### config.mk
export PLATFORM = ihp-sg13g2
export DESIGN_NAME = ace_home_node
export DESIGN_NICKNAME = d
export VERILOG_FILES = /design/src/rtl/ace_home_node.sv
export SDC_FILE = /design/constraint.sdc
export NUM_CORES = 1
export LEC_CHECK = 0
export ABC_AREA = 1
export BUFFER_PORTS_ARGS = -buffer_cell sg13g2_buf_4
export CAP_MARGIN = 10
export CORE_MARGIN = 22
export CORE_UTILIZATION = 40
export DETAILED_ROUTE_END_ITERATION = 6
export MAX_ROUTING_LAYER = Metal4
export PLACE_DENSITY_LB_ADDON = 0.1
export SKIP_LAST_GASP = 1
export SLEW_MARGIN = 20
export SYNTH_ARGS = -nofsm -noshare
export SYNTH_HDL_FRONTEND = slang
export SYNTH_SLANG_ARGS = --single-unit
### constraint.sdc
create_clock -name clk -period 3.6 [get_ports clk]
set_input_delay 0.72 -clock clk [delete_from_list [all_inputs] [get_ports clk]]
set_output_delay 0.72 -clock clk [all_outputs]
set_load 0.005 [all_outputs]
### src/rtl/ace_home_node.sv
// ACE home node: one cache master, one snooped peer, word-wide backing memory.
// Single transaction in flight; reads snoop the peer, writes go straight to memory.
module ace_home_node #(
    parameter int unsigned WIDTH_A = 32,
    parameter int unsigned WIDTH_D = 32
) (
    input  logic               clk,
    input  logic               rst,
    // master read address / data
    input  logic               AR_VALID,
    output logic               AR_READY,
    input  logic [WIDTH_A-1:0] AR_ADDR,
    input  logic               AR_ID,
    input  logic [3:0]         AR_SNOOP,
    output logic               R_VALID,
    input  logic               R_READY,
    output logic [WIDTH_D-1:0] RDATA,
    output logic               R_ID,
    output logic               R_LAST,
    output logic [3:0]         RRESP,
    // master write address / data / response
    input  logic               AW_VALID,
    output logic               AW_READY,
    input  logic [WIDTH_A-1:0] AW_ADDR,
    input  logic               AW_ID,
    input  logic [2:0]         AW_SNOOP,
    input  logic               W_VALID,
    output logic               W_READY,
    input  logic [WIDTH_D-1:0] W_DATA,
    input  logic               W_LAST,
    output logic               B_VALID,
    input  logic               B_READY,
    output logic [1:0]         BRESP,
    output logic               B_ID,
    // peer snoop channels
    output logic               AC_VALID,
    input  logic               AC_READY,
    output logic [WIDTH_A-1:0] AC_ADDR,
    output logic [3:0]         AC_SNOOP,
    output logic [2:0]         AC_PROT,
    input  logic               CR_VALID,
    output logic               CR_READY,
    input  logic [4:0]         CR_RESP,
    input  logic               CD_VALID,
    output logic               CD_READY,
    input  logic [WIDTH_D-1:0] CD_DATA,
    input  logic               CD_LAST,
    // backing memory
    output logic               mem_req,
    output logic               mem_we,
    output logic [WIDTH_A-1:0] mem_addr,
    output logic [WIDTH_D-1:0] mem_wdata,
    input  logic               mem_ack,
    input  logic [WIDTH_D-1:0] mem_rdata
);

    typedef enum logic [3:0] {
        StIdle, StSnpAc, StSnpCr, StSnpCd, StMemWb, StMemRd, StWDat, StMemWr, StRRsp, StBRsp
    } state_t;

    state_t               state_q, state_d;
    logic [WIDTH_A-1:0]   addr_q, addr_d;
    logic                 id_q, id_d;
    logic                 shared_q, shared_d;     // 1: ReadShared, 0: MakeUnique
    logic                 dirty_q, dirty_d;       // peer passed dirty data
    logic                 err_q, err_d;           // peer reported an error
    logic                 wbad_q, wbad_d;         // unsupported write snoop type
    logic                 rr_q, rr_d;             // 1: AW wins a simultaneous request
    logic [WIDTH_D-1:0]   rdata_q, rdata_d;
    logic [WIDTH_D-1:0]   wdata_q, wdata_d;
    logic [3:0]           rresp_q, rresp_d;
    logic [1:0]           bresp_q, bresp_d;
    logic                 grant_ar;

    // Single-beat snoop data; the extra response bit carries nothing we act on.
    logic unused_inputs;
    assign unused_inputs = ^{CD_LAST, CR_RESP[4]};

    assign AC_PROT = 3'b000;

    // State and transaction context registers
    always_ff @(posedge clk or posedge rst) begin
        if (rst) begin
            state_q  <= StIdle;
            addr_q   <= '0;
            id_q     <= 1'b0;
            shared_q <= 1'b0;
            dirty_q  <= 1'b0;
            err_q    <= 1'b0;
            wbad_q   <= 1'b0;
            rr_q     <= 1'b0;
            rdata_q  <= '0;
            wdata_q  <= '0;
            rresp_q  <= '0;
            bresp_q  <= '0;
        end else begin
            state_q  <= state_d;
            addr_q   <= addr_d;
            id_q     <= id_d;
            shared_q <= shared_d;
            dirty_q  <= dirty_d;
            err_q    <= err_d;
            wbad_q   <= wbad_d;
            rr_q     <= rr_d;
            rdata_q  <= rdata_d;
            wdata_q  <= wdata_d;
            rresp_q  <= rresp_d;
            bresp_q  <= bresp_d;
        end
    end

    // Next-state, context updates and channel outputs
    always_comb begin
        state_d   = state_q;
        addr_d    = addr_q;
        id_d      = id_q;
        shared_d  = shared_q;
        dirty_d   = dirty_q;
        err_d     = err_q;
        wbad_d    = wbad_q;
        rr_d      = rr_q;
        rdata_d   = rdata_q;
        wdata_d   = wdata_q;
        rresp_d   = rresp_q;
        bresp_d   = bresp_q;
        AR_READY  = 1'b0;
        AW_READY  = 1'b0;
        W_READY   = 1'b0;
        R_VALID   = 1'b0;
        RDATA     = '0;
        R_ID      = 1'b0;
        R_LAST    = 1'b0;
        RRESP     = '0;
        B_VALID   = 1'b0;
        BRESP     = '0;
        B_ID      = 1'b0;
        AC_VALID  = 1'b0;
        AC_ADDR   = '0;
        AC_SNOOP  = '0;
        CR_READY  = 1'b0;
        CD_READY  = 1'b0;
        mem_req   = 1'b0;
        mem_we    = 1'b0;
        mem_addr  = '0;
        mem_wdata = '0;
        grant_ar  = AR_VALID && !(AW_VALID && rr_q);

        unique case (state_q)
            StIdle: begin
                if (grant_ar) begin
                    AR_READY = 1'b1;
                    rr_d     = 1'b1;
                    addr_d   = AR_ADDR;
                    id_d     = AR_ID;
                    shared_d = (AR_SNOOP == 4'b0001);
                    rdata_d  = '0;
                    rresp_d  = '0;
                    if (AR_SNOOP == 4'b0001 || AR_SNOOP == 4'b1100) begin
                        state_d = StSnpAc;
                    end else begin
                        rresp_d = 4'b0010;
                        state_d = StRRsp;
                    end
                end else if (AW_VALID) begin
                    AW_READY = 1'b1;
                    rr_d     = 1'b0;
                    addr_d   = AW_ADDR;
                    id_d     = AW_ID;
                    wbad_d   = !(AW_SNOOP == 3'b010 || AW_SNOOP == 3'b000);
                    state_d  = StWDat;
                end
            end
            StSnpAc: begin
                AC_VALID = 1'b1;
                AC_ADDR  = addr_q;
                AC_SNOOP = shared_q ? 4'b0001 : 4'b1101;
                if (AC_READY) state_d = StSnpCr;
            end
            StSnpCr: begin
                CR_READY = 1'b1;
                if (CR_VALID) begin
                    dirty_d = CR_RESP[2];
                    err_d   = CR_RESP[1];
                    rresp_d = {shared_q & CR_RESP[3], 3'b000};
                    if (CR_RESP[0])    state_d = StSnpCd;
                    else if (shared_q) state_d = StMemRd;
                    else               state_d = StRRsp;
                end
            end
            StSnpCd: begin
                CD_READY = 1'b1;
                if (CD_VALID) begin
                    if (!shared_q) begin
                        state_d = StRRsp;
                    end else if (err_q) begin
                        state_d = StMemRd;
                    end else begin
                        rdata_d = CD_DATA;
                        state_d = dirty_q ? StMemWb : StRRsp;
                    end
                end
            end
            StMemWb: begin
                mem_req   = 1'b1;
                mem_we    = 1'b1;
                mem_addr  = addr_q;
                mem_wdata = rdata_q;
                if (mem_ack) state_d = StRRsp;
            end
            StMemRd: begin
                mem_req  = 1'b1;
                mem_addr = addr_q;
                if (mem_ack) begin
                    rdata_d = mem_rdata;
                    state_d = StRRsp;
                end
            end
            StWDat: begin
                W_READY = 1'b1;
                if (W_VALID) begin
                    wdata_d = W_DATA;
                    if (wbad_q || !W_LAST) begin
                        bresp_d = 2'b10;
                        state_d = StBRsp;
                    end else begin
                        bresp_d = 2'b00;
                        state_d = StMemWr;
                    end
                end
            end
            StMemWr: begin
                mem_req   = 1'b1;
                mem_we    = 1'b1;
                mem_addr  = addr_q;
                mem_wdata = wdata_q;
                if (mem_ack) state_d = StBRsp;
            end
            StRRsp: begin
                R_VALID = 1'b1;
                RDATA   = rdata_q;
                R_ID    = id_q;
                R_LAST  = 1'b1;
                RRESP   = rresp_q;
                if (R_READY) state_d = StIdle;
            end
            StBRsp: begin
                B_VALID = 1'b1;
                BRESP   = bresp_q;
                B_ID    = id_q;
                if (B_READY) state_d = StIdle;
            end
            default: state_d = StIdle;
        endcase
    end

endmodule

==> results of run 1 <==
## where the power goes
part           switching, mW  total [mW]  internal [mW]
clock network          0.340        1.01          0.667
registers              0.143        2.44           2.30
logic                  0.908        1.61          0.697
total                   1.39        5.05           3.66
## worst paths after layout
path	startpoint	end	slack, ns	cells past startpoint
setup / recovery	state_q[2]	mem_wdata[5]	1.12	7
hold / removal	rdata_q[7]	rdata_q[7]	0.29	2
setup reg to reg	state_q[3]	rdata_q[7]	1.82	10
hold reg to reg	rdata_q[7]	rdata_q[7]	0.29	2
max in group asynchronous	rst	wdata_q[28]	2.09	5
min in group asynchronous	rst	addr_q[26]	0.75	2
## final cells by class
cell class | count | area, um2 | area share
clock inverters | 3 | 16.3 | 0.000929
clock buffers | 17 | 749 | 0.0426
flip-flops and latches | 109 | 5340 | 0.304
inverters | 117 | 651 | 0.0370
tie cells | 7 | 50.8 | 0.00289
repair buffers | 416 | 5410 | 0.308
multi-input cells | 587 | 5360 | 0.305
## cell families (layout without fill, tap and decap cells)
family | Yosys count | in the layout
AOI/OAI and AO/OA | 140 | 140
DFF | 109 | 109
other | 1 | 7
buffers and inverters | 186 | 553
muxes | 35 | 35
and+or+nand+nor | 412 | 412
## Yosys cell counts (all sizes together) (3+ instances only)
| library cell | instances | share of area |
|---|---|---|
| nand2 | 212 | 0.15 |
| inv | 117 | 0.054 |
| nand3b | 4 | 0.0042 |
| o21ai | 69 | 0.052 |
| buf | 69 | 0.058 |
| mux2 | 35 | 0.053 |
| dfrbpq | 109 | 0.44 |
| nand3 | 41 | 0.031 |
| a22oi | 33 | 0.030 |
| a21oi | 37 | 0.028 |
| nor2b | 9 | 0.0071 |
| nor2 | 141 | 0.087 |
| nor3 | 3 | 0.0023 |
## cells in the final DEF, fill, tap and decap left out
master	n
nor2_2	8
a22oi_1	33
nand3b_1	4
nor2b_1	8
inv_4	1
nand2b_1	2
inv_1	114
a21o_1	1
tielo	7
inv_2	5
o21ai_1	69
dfrbpq_1	109
nand3_1	41
a21oi_1	37
nor3_1	3
nor2b_2	1
buf_8	1
mux2_1	35
nor2_1	133
buf_16	16
buf_1	86
nand2_1	144
nand2_2	68
buf_4	330
## state kept, by name, indices dropped and copies added (netlist names)
register and flops:
err_q 1, rdata_q 32, rr_q 1, state_q 4
addr_q 32, bresp_q 1, wbad_q 1, id_q 1
dirty_q 1, wdata_q 32, shared_q 1, rresp_q 2
## per-layer routing
layer / track usage / part of all wire
Metal4: 0 / 0.0097
Metal5: - / 0
Metal2: 0.228 / 0.50
Metal3: 0.174 / 0.49
## worst max-delay path, stage by stage, from the launching register on
cell,delay [ns]
dfrbpq_1,0.24
inv_1,0.09
nor2_2,0.14
nand2_1,0.30
buf_1,0.23
buf_1,0.19
o21ai_1,0.13
buf_4,0.12
==> impl_metrics.yaml, run 1 <==
synth:
  synth.distinct_cells: 24
  yosysWarnings: 1
  synth-seq-area-share: 0.443
  synth_cells: 883
  synth_compound_area_frac: 0.111
  postSynthAreaPerCell_um2: 13.7
  synth-xor-area-share: 0
  ys_ff_latch: 109
  synth-main-ff-cell: "dfrbpq_1"
  synthesis.area_mm2: 0.0121
  muxShareOfSynthArea: 0.0527
  synth_comb_area_leader: "simple AND/OR/NAND/NOR gates"
  synthSimpleGateAreaFrac: 0.281
setup_path:
  cp.required_ns: 2.88
  crit_type: "flop to output pin"
  cp_data_arrival_time_ns: 1.76
  cp_max_fo: 8
  startpoint_type: "flop"
  crit_path_end_kind: "output pin"
sta:
  fin_crit_sh: 0.690
  setup_viol: 0
  period_minus_slack_ns: 2.48
  fin_ws_ns: 1.12
  fin_skew_ns: 0.00383
  tns_ns: 0
  drv_fanout: 1
  timing.final.hold_violations: 0
  timing.hold.ws_ns: 0.286
  worstMarginPinSlew_ns: 0.460
  timing.fmax_ghz: 0.403
  relSlewSlack: 0.817
  maxSlewViolCount: 0
  rsz0062_at_grt: "no"
detailed_routing:
  drtAntennaViolNets: 0
  drt_drc_violations_left: 0
  vias: 6565
  metal3_length_um: 17300
  via_per_inst: 5.23
  dr_wl_metal4_um: 343
  first_pass_iters: 4
  wirelength_um: 35300
  drt_iter0_drc: 252
  wire_per_inst_um: 28.1
  metal2Wirelength_um: 17600
die:
  tapCellCount: 0
  die_y_um: 218
  coreArea_mm2: 0.0295
  die_area_mm2: 0.0473
  die_w_um: 218
  ios: 341
  start_util: 0.409
  fp-row-count: 45
clocking:
  cts_setup_buffers: 0
  cts_root_buf: "buf_8"
  postCtsHoldBufs: 0
  numClockSinks: 109
  clk_latency_ns: 0.30
  cts_tree: "done"
  cts_buffers: 17
  cts_buffer_depth: 2
  clkTransAtPathRegs_ns: 0.03
  htree_levels: 4
  ctsResizeCount: 0
final_layout:
  design_area_mm2: 0.0176
  instances_no_fill: 1256
  area_delta_synth_final_pct: 45.9
  fillers: 1663
  post-route-util: 0.596
  drive_gt1_frac: 0.342
  diodes: 0
  nets: 1442
placement:
  gp_congestion: 0.799
  place_area_mm2: 0.0168
  hpwl_um: 30900
  placed_cells: 1236
  pre_cts_ws_ns: 1.21
  io_buffers: 330
pwr:
  power_density_mw_per_mm2: 287
  power_mw: 5.05
  peakVddDrop_uv: 3190
  p_leak_nw: 880
grt:
  grt-ovfl-total: 0
  grt_pass1_vias: 7186
  grt_pass1_wl_um: 52700
  grt_max_degree: 17
  grt_antenna_before_repair: 0
  grt_usage: 0.138
flow_run:
  max_cap_viol_count: 0
run_status:
  status: "finished with violations"
  violations: "max-fanout violations"
worst_hold_path:
  hold_path.class: "flop to flop"
Note: power is estimated with default switching activity, not from simulation.
==> inputs of run 2 (changes only) <==
Clock period 3.6 ns to 2.35 ns, I/O delays scaled along.
==> run 2 against run 1 <==
Effect of this change:
- the flow still finishes with violations (max-fanout violations)
- worst setup slack lost 0.84 ns
- sequential cell count is the same
- power grew 53%
- wire length shrank 0.86%
- clock power grew 52%
- non-clock buffer count grew 9
- combinational power grew 53%
- sequential share of layout area shrank 0.15 points
- global-route usage shrank 0.24 points
- first-iteration DRC count shrank 6.3%
- register-to-register slack lost 1.2 ns
- largest cell class unchanged
- highest routed layer unchanged
==> impl_metrics.yaml, run 2 (synthesized netlist as in run 1, its figures left out) <==
run_status:
  status: "finished with violations"
  violations: "max-fanout violations"
grt:
  grt_antenna_before_repair: 0
  grt_max_degree: 17
  grt-ovfl-total: 0
  grt_pass1_vias: 7115
  grt_pass1_wl_um: 51400
  grt_usage: 0.135
detailed_routing:
  first_pass_iters: 4
  wirelength_um: 35000
  wire_per_inst_um: 27.6
  drt_iter0_drc: 236
  vias: 6589
  via_per_inst: 5.21
  drt_drc_violations_left: 0
  drtAntennaViolNets: 0
sta:
  drv_fanout: 1
  fin_crit_sh: 0.882
  setup_viol: 0
  tns_ns: 0
  rsz0062_at_grt: "no"
  maxSlewViolCount: 0
  relSlewSlack: 0.851
  fin_ws_ns: 0.278
  worstMarginPinSlew_ns: 0.373
  timing.fmax_ghz: 0.483
  timing.final.hold_violations: 0
  fin_skew_ns: 0.0105
  period_minus_slack_ns: 2.07
placement:
  pre_cts_ws_ns: 0.392
  place_area_mm2: 0.0169
  io_buffers: 330
  placed_cells: 1245
  hpwl_um: 30400
  gp_congestion: 0.808
final_layout:
  layout_commonest_cell: "buf_4"
  area_delta_synth_final_pct: 46.6
  diodes: 0
  post-route-util: 0.599
  fillers: 1689
  reg_top3: "addr_q (32), rdata_q (32), wdata_q (32)"
  design_area_mm2: 0.0177
  drive_gt1_frac: 0.349
  nets: 1451
  instances_no_fill: 1265
  layout_common_cells: "buf_4 (330), nand2_1 (144), nor2_1 (133)"
setup_path:
  crit_type: "flop to output pin"
  r2r_cells: 10
  r2r_slack_ns: 0.65
  cpMaxStageDelayCell: "dfrbpq_1"
  startpoint_type: "flop"
  cp_data_arrival_time_ns: 1.60
  worstReg2RegEnd: "rdata_q[0]"
  crit_path_end_kind: "output pin"
  cp.required_ns: 1.88
  cp_max_fo: 7
  crit_chain: "inv_1 > nor2_1 > nand2_1 > buf_1 > buf_1 > nor2_1 > buf_4"
  max_stage_delay_ns: 0.27
  r2r-start: "state_q[3]"
clocking:
  clk_latency_ns: 0.31
  htree_levels: 4
  ctsResizeCount: 0
  clkTransAtPathRegs_ns: 0.03
  cts_buffer_depth: 2
  cts_setup_buffers: 0
  numClockSinks: 109
  cts_buffers: 17
  cts_root_buf: "buf_8"
  cts_tree: "done"
  postCtsHoldBufs: 0
die:
  die_w_um: 218
  tapCellCount: 0
  ios: 341
  die_area_mm2: 0.0473
  start_util: 0.409
  coreArea_mm2: 0.0295
  fp-row-count: 45
  die_y_um: 218
pwr:
  p_leak_nw: 870
  peakVddDrop_uv: 7200
  power_density_mw_per_mm2: 439
worst_hold_path:
  min_to: "rdata_q[26]"
  hold_path.class: "flop to flop"
  worstHoldStart: "rdata_q[26]"
  holdPathStages: 2
flow_run:
  max_cap_viol_count: 0
-- run 2: changes by cell type in the layout (fill, tap and decap cells not counted) --
cell   previous run  this run
inv_1           114       113
buf_1            86        85
buf_2             0        10
inv_2             5         6
-- run 2: cell type report --
type	count	area, um2	area share
clock buffers	17	749	0.0424
clock inverters	3	16.3	0.000924
inverters	117	653	0.0370
multi-input cells	587	5360	0.303
flip-flops and latches	109	5340	0.302
tie cells	7	50.8	0.00288
repair buffers	425	5500	0.311
-- run 2: how the worst max path moves through the flow --
stage	start	end	slack (ns)	depth (start not counted)
after global routing	state_q[0]	AC_ADDR[3]	0.1	7
final	state_q[0]	AC_ADDR[7]	0.28	7
after detailed placement	AR_VALID	rdata_q[7]	0.39	12
after floorplan	rst	addr_q[0]	0.72	1
after CTS	state_q[1]	mem_wdata[0]	0.24	7
after global placement	AR_VALID	rdata_q[5]	0.38	12
-- run 2: critical path: cells and delay by family (launching register included) --
family	cells	cell delay, ns
DFF	1	0.27
and+or+nand+nor	3	0.52
buffers and inverters	4	0.50
-- run 2: metrics by stage --
stage	hold WS [ns]	total power [mW]
finish	0.287	7.76
global route	0.299	8.18
CTS	0.289	7.81
detailed placement	0.280	6.25
global placement	0.277	6.21
floorplan	0.266	5.28
-- run 2: metal layers --
layer | GRT usage | wire, um | up-vias | part of all wire
Metal1 | - | - | 3601 | -
Metal2 | 0.223 | 17300 | 2931 | 0.49
Metal3 | 0.172 | 17300 | 57 | 0.49
Metal4 | 0 | 416 | 0 | 0.012
Metal5 | - | 0 | - | 0
-- run 2: where the power goes --
group          switching, mW  total [mW]  internal [mW]
sequential             0.224        3.75           3.52
clock                  0.519        1.54           1.02
combinational           1.38        2.47           1.08
